`src/rtl/stream_mux_pkg.sv`:
```
// Shared definitions for the stream_mux_n packet multiplexer.
//   state_e      : FSM states (IDLE = no packet open, BUSY = locked to one channel)
//   N_MIN/N_MAX  : legal range of the channel-count parameter N
//   W_MIN/W_MAX  : legal range of the per-channel data width W
package stream_mux_pkg;

  typedef enum logic {
    IDLE = 1'b0,
    BUSY = 1'b1
  } state_e;

  localparam int N_MIN = 2;
  localparam int N_MAX = 16;
  localparam int W_MIN = 1;
  localparam int W_MAX = 64;

endpackage : stream_mux_pkg

```
`src/rtl/stream_mux_rr_arb.sv`:
```
// Round-robin candidate search for stream_mux_n.
// Finds the first asserted bit of valid_i, starting one above rr_ptr_i and
// wrapping around, so the most recently granted channel has lowest priority.
//   valid_i     : per-channel valid vector
//   rr_ptr_i    : index of the most recently granted channel
//   grant_o     : index of the chosen channel (meaningful only when any_valid_o=1)
//   any_valid_o : at least one channel is valid
module stream_mux_rr_arb #(
  parameter int N  = 4,
  parameter int CW = 2
) (
  input  logic [N-1:0]  valid_i,
  input  logic [CW-1:0] rr_ptr_i,
  output logic [CW-1:0] grant_o,
  output logic          any_valid_o
);

  always_comb begin
    int idx;
    // NOTE: every combinationally driven variable gets a default before any
    // conditional assignment, otherwise synthesis infers a latch.
    idx         = 0;
    grant_o     = '0;
    any_valid_o = 1'b0;
    for (int k = 1; k <= N; k++) begin
      idx = (int'(rr_ptr_i) + k) % N;
      if (!any_valid_o && valid_i[idx]) begin
        any_valid_o = 1'b1;
        grant_o     = CW'(idx);
      end
    end
  end

endmodule : stream_mux_rr_arb

```
`src/rtl/stream_mux_n.sv`:
```
// N-to-1 packet-aware stream multiplexer with a one-beat output register.
// In IDLE one candidate channel is offered ready each cycle; a multi-beat
// packet locks the mux to its channel (BUSY) until the beat carrying in_last.
// Candidate selection:
//   default               : candidate = selection_line (no grant if >= N)
//   STREAM_MUX_RR_EN set  : round-robin over in_valid, selection_line ignored
// Ports:
//   clk, rst_n      : clock, asynchronous active-low reset
//   in_data         : N*W packed channel data, channel i at [i*W +: W]
//   in_valid/last   : per-channel valid and end-of-packet
//   in_ready        : per-channel ready (at most one bit set)
//   selection_line  : explicit channel select (fixed mode only)
//   out_data/valid/last/chan : registered output beat and its source channel
//   out_ready       : downstream ready
module stream_mux_n
  import stream_mux_pkg::*;
#(
  parameter  int N  = 4,
  parameter  int W  = 8,
  localparam int CW = (N > 2) ? $clog2(N) : 1
) (
  input  logic           clk,
  input  logic           rst_n,
  input  logic [N*W-1:0] in_data,
  input  logic [N-1:0]   in_valid,
  input  logic [N-1:0]   in_last,
  output logic [N-1:0]   in_ready,
  input  logic [CW-1:0]  selection_line,
  output logic [W-1:0]   out_data,
  output logic           out_valid,
  output logic           out_last,
  output logic [CW-1:0]  out_chan,
  input  logic           out_ready
);

  if (N < N_MIN || N > N_MAX || W < W_MIN || W > W_MAX) begin : g_bad_param
    $error("stream_mux_n: parameter N or W out of range");
  end

  state_e        state_q, state_d;
  logic [CW-1:0] lock_chan_q, lock_chan_d;
  logic [W-1:0]  out_data_q;
  logic          out_valid_q, out_last_q;
  logic [CW-1:0] out_chan_q;

  logic [CW-1:0] cand;
  logic          cand_ok;
  logic          can_load;
  logic          accept;
  logic          sel_last;
  logic [W-1:0]  sel_data;

  assign can_load = !out_valid_q || out_ready;

`ifdef STREAM_MUX_RR_EN
  logic [CW-1:0] rr_ptr_q, rr_ptr_d;
  logic [CW-1:0] rr_grant;
  logic          rr_any;

  stream_mux_rr_arb #(.N(N), .CW(CW)) u_rr_arb (
    .valid_i     (in_valid),
    .rr_ptr_i    (rr_ptr_q),
    .grant_o     (rr_grant),
    .any_valid_o (rr_any)
  );
`endif

  // Candidate: the locked channel in BUSY, otherwise the mode's IDLE choice.
  always_comb begin
    cand    = lock_chan_q;
    cand_ok = 1'b1;
    if (state_q == IDLE) begin
`ifdef STREAM_MUX_RR_EN
      cand    = rr_grant;
      cand_ok = rr_any;
`else
      cand    = selection_line;
      cand_ok = (int'(selection_line) < N);
`endif
    end
  end

  // Output process: ready to the candidate only; gated by rst_n so that no
  // beat is handshaken while reset is held.
  always_comb begin
    in_ready = '0;
    accept   = 1'b0;
    sel_last = 1'b0;
    sel_data = '0;
    for (int i = 0; i < N; i++) begin
      if (cand_ok && cand == CW'(i)) begin
        in_ready[i] = can_load && rst_n;
        accept      = in_valid[i] && can_load && rst_n;
        sel_last    = in_last[i];
        sel_data    = in_data[i*W +: W];
      end
    end
  end

  // Next-state process.
  always_comb begin
    state_d     = state_q;
    lock_chan_d = lock_chan_q;
    case (state_q)
      IDLE: if (accept && !sel_last) begin
        state_d     = BUSY;
        lock_chan_d = cand;
      end
      BUSY: if (accept && sel_last) state_d = IDLE;
      default: state_d = IDLE;
    endcase
  end

  // State register.
  always_ff @(posedge clk or negedge rst_n) begin
    if (!rst_n) begin
      state_q     <= IDLE;
      lock_chan_q <= '0;
    end else begin
      // NOTE: sequential state uses non-blocking assignments so every
      // register samples pre-edge values regardless of process order.
      state_q     <= state_d;
      lock_chan_q <= lock_chan_d;
    end
  end

`ifdef STREAM_MUX_RR_EN
  // Pointer moves only on the first beat of a packet (accepted in IDLE).
  assign rr_ptr_d = (accept && state_q == IDLE) ? cand : rr_ptr_q;

  always_ff @(posedge clk or negedge rst_n) begin
    if (!rst_n) rr_ptr_q <= CW'(N - 1);
    else        rr_ptr_q <= rr_ptr_d;
  end
`endif

  // One-beat output register.
  always_ff @(posedge clk or negedge rst_n) begin
    if (!rst_n) begin
      out_valid_q <= 1'b0;
      out_data_q  <= '0;
      out_last_q  <= 1'b0;
      out_chan_q  <= '0;
    end else if (accept) begin
      out_valid_q <= 1'b1;
      out_data_q  <= sel_data;
      out_last_q  <= sel_last;
      out_chan_q  <= cand;
    end else if (out_ready) begin
      out_valid_q <= 1'b0;
    end
  end

  assign out_data  = out_data_q;
  assign out_valid = out_valid_q;
  assign out_last  = out_last_q;
  assign out_chan  = out_chan_q;

endmodule : stream_mux_n
```
`config.mk`:
```
export PLATFORM = ihp-sg13g2
export DESIGN_NAME = stream_mux_n
export DESIGN_NICKNAME = d
export VERILOG_FILES = /design/src/rtl/stream_mux_pkg.sv /design/src/rtl/stream_mux_rr_arb.sv /design/src/rtl/stream_mux_n.sv
export SDC_FILE = /design/constraint.sdc
export NUM_CORES = 1
export LEC_CHECK = 0
export ABC_CLOCK_PERIOD_IN_PS = 2020
export BUFFER_PORTS_ARGS = -buffer_cell sg13g2_buf_1
export CAP_MARGIN = 5
export CORE_MARGIN = 30
export CORE_UTILIZATION = 41
export CTS_CLUSTER_DIAMETER = 120
export DETAILED_ROUTE_END_ITERATION = 6
export PLACE_DENSITY = 0.78
export SYNTH_ARGS = -nofsm -noshare
export SYNTH_HDL_FRONTEND = slang
export SYNTH_HIERARCHICAL = 1
export SYNTH_SLANG_ARGS = --single-unit
```
`constraint.sdc`:
```
create_clock -name clk -period 2.02 [get_ports clk]
set_clock_uncertainty 0.15 [all_clocks]
set_input_delay 0.404 -clock clk [delete_from_list [all_inputs] [get_ports clk]]
set_output_delay 0.404 -clock clk [all_outputs]
set_load 0.05 [all_outputs]
```
==> reports/metrics.cfg <==
[clock_tree]
ctsLongestPathBuffers = 2
cts-buffers-inserted = 5
cts_hold_buffers = 0
htree_levels = 2
postCtsSetupRepairBufs = 0
cts_tree = done
ctsResizeCount = 0
path_clk_slew_ns = 0.04
cts-root-buf = buf_2
cts.sinks = 15
clkLatencyLatePin_ns = 0.18

[setup_path]
r2r_setup_slack_ns = 0.50
cp.arrival_ns = 1.08
worstSetupPathType = in2out
crit_path_top_delay_cell = buf_1
crit_chain = buf_1 > nand2b_1 > and2_1 > and3_1 > buf_1
critPathMaxStageDelay_ns = 0.21
crit_buf_inv = 2
cp-end-kind = output port
path_common_cell = buf_1
start_kind = primary input
crit_fanout = 7
worstPathRequired_ns = 1.47
critPathTopFamily = simple AND/OR/NAND/NOR gates

[synthesis]
syn_nets = 111
yosys.area.top_type = dfrbpq_1
synth_top_area_share_pct = 43.6
synthDistinctLibCells = 19
synthCells = 66
synth_area_leaders = dfrbpq_1 44%, mux4_1 25%, mux2_1 15%
ys_seq_elements = 15
ys_warn_count = 3
syn_area_per_cell_um2 = 25.5
yosysSeqAreaShare_pct = 43.6
synth.cell_area_um2 = 1690

[sta]
rsz0062_at_grt = false
finalSetupTns_ns = 0
fin_ws_ns = 0.389
drv_fanout = 0
clock.fmax_ghz = 0.613
worstMarginPinSlew_ns = 0.325
period_share_pct = 80.7
finalHoldViolations = 0
finalSetupViolations = 0
slew_headroom_pct = 87.0
period_needed_ns = 1.63
finalMaxSlewViolations = 0

[finish]
area_growth_pct = 29.1
seqCellArea_um2 = 735
multiInputGateArea_um2 = 862
mostFrequentLayoutCells = 64 x buf_1, 15 x dfrbpq_1, 14 x mux2_1
layout.nets = 179
n_fill_cell = 209
layout_commonest_cell = buf_1
layout.cells.non_filler = 133
layout-drive-gt1-share_pct = 6.77
insertedDiodeCount = 0

[routing]
drc_errors = 0
ant_nets = 0
drtPass1Iterations = 4
drt-initial-drc-count = 62
routed-via-count = 797
wl_per_cell_um = 34.8
wl_um = 4630
vias_per_cell = 5.99

[global_route]
grt_pass1_vias = 931
grt_usage_pct = 4.13
antenna_found_initial = 0
grt_max_degree = 9
grt_overflow = 0
grt_pass1_wl_um = 6720

[pwr]
peakVddDrop_v = 0.00284
p_leak_uw = 0.119
power.density_nw_per_um2 = 767

[die]
die_area_um2 = 15400
core_area_um2 = 3860
die_height_um = 124
taps = 0
die-width_um = 124
ios = 61
initial_utilization_pct = 43.7
fp-row-count = 16

[place]
place_hpwl_um = 4110
dp_cells = 127
io_buffers = 60
pre_cts_ws_ns = 0.214
gp_congestion = 0.627

[run]
drv_cap = 0

[run_status]
outcome = finished, final reports clean

[min_path]
hold_class = reg2reg

## metrics by stage
step	instance area (µm²)	hold WS (ns)	total power, µW	utilization, %
floorplan	1690	0.149	1400	-
global placement	2120	0.154	1560	55.0
detailed placement	2120	0.159	1580	55.0
CTS	2180	0.174	1690	56.3
global route	2180	0.177	1750	56.3
finish	2180	0.169	1670	56.3
## flip-flops by register name, indices dropped and copies added, names as in the netlist
register	cells
lock_chan_q	2
out_chan	2
out_data	8
out_last	1
out_valid	1
state_q	1
## layout make-up
class	count	share of cell area, %
multi-input combinational	43	39.6
sequential	15	33.8
timing repair buffer	66	23.5
clock buffer	5	2.09
inverter	3	0.751
clock inverter	1	0.250
## path summary, 6_finish.rpt
kind                              from          end  cells after the start
max                          out_ready  in_ready[3]                      5
min                        out_data[5]  out_data[5]                      1
max reg2reg                    state_q     out_last                      5
min reg2reg                out_data[5]  out_data[5]                      1
max in group asynchronous        rst_n  out_data[5]                      3
min in group asynchronous        rst_n  out_chan[1]                      1
## cells by family (layout without fill, tap and decap cells)
group | Yosys count | after routing | synth area share (%)
multiplexers | 26 | 26 | 41.1
flip-flops | 15 | 15 | 43.6
AND/OR/NAND/NOR | 12 | 12 | 6.89
buffers and inverters | 8 | 75 | 5.27
AO/OA/AOI/OAI | 5 | 5 | 3.12
## where the power goes
| part | internal, µW | switching (µW) |
|---|---|---|
| clock network | 50.2 | 64.7 |
| logic | 424 | 472 |
| registers | 607 | 49.6 |
| total | 1080 | 587 |
## per-layer routing
| metal | global-route usage (%) | wire, µm |
|---|---|---|
| Metal2 | 7.43 | 1750 |
| Metal3 | 8.86 | 2840 |
| Metal4 | 0 | 38 |
| Metal5 | 0 | 0 |
## cells in the mapped netlist (all sizes together)
master	count
dfrbpq	15
mux2	15
mux4	11
buf	5
and3	3
inv	3
nand2	3
a21o	2
a21oi	2
nor3	2
and2	1
nand2b	1
nand3	1
nor2	1
o21ai	1
Power figures use the tool's default switching activity.
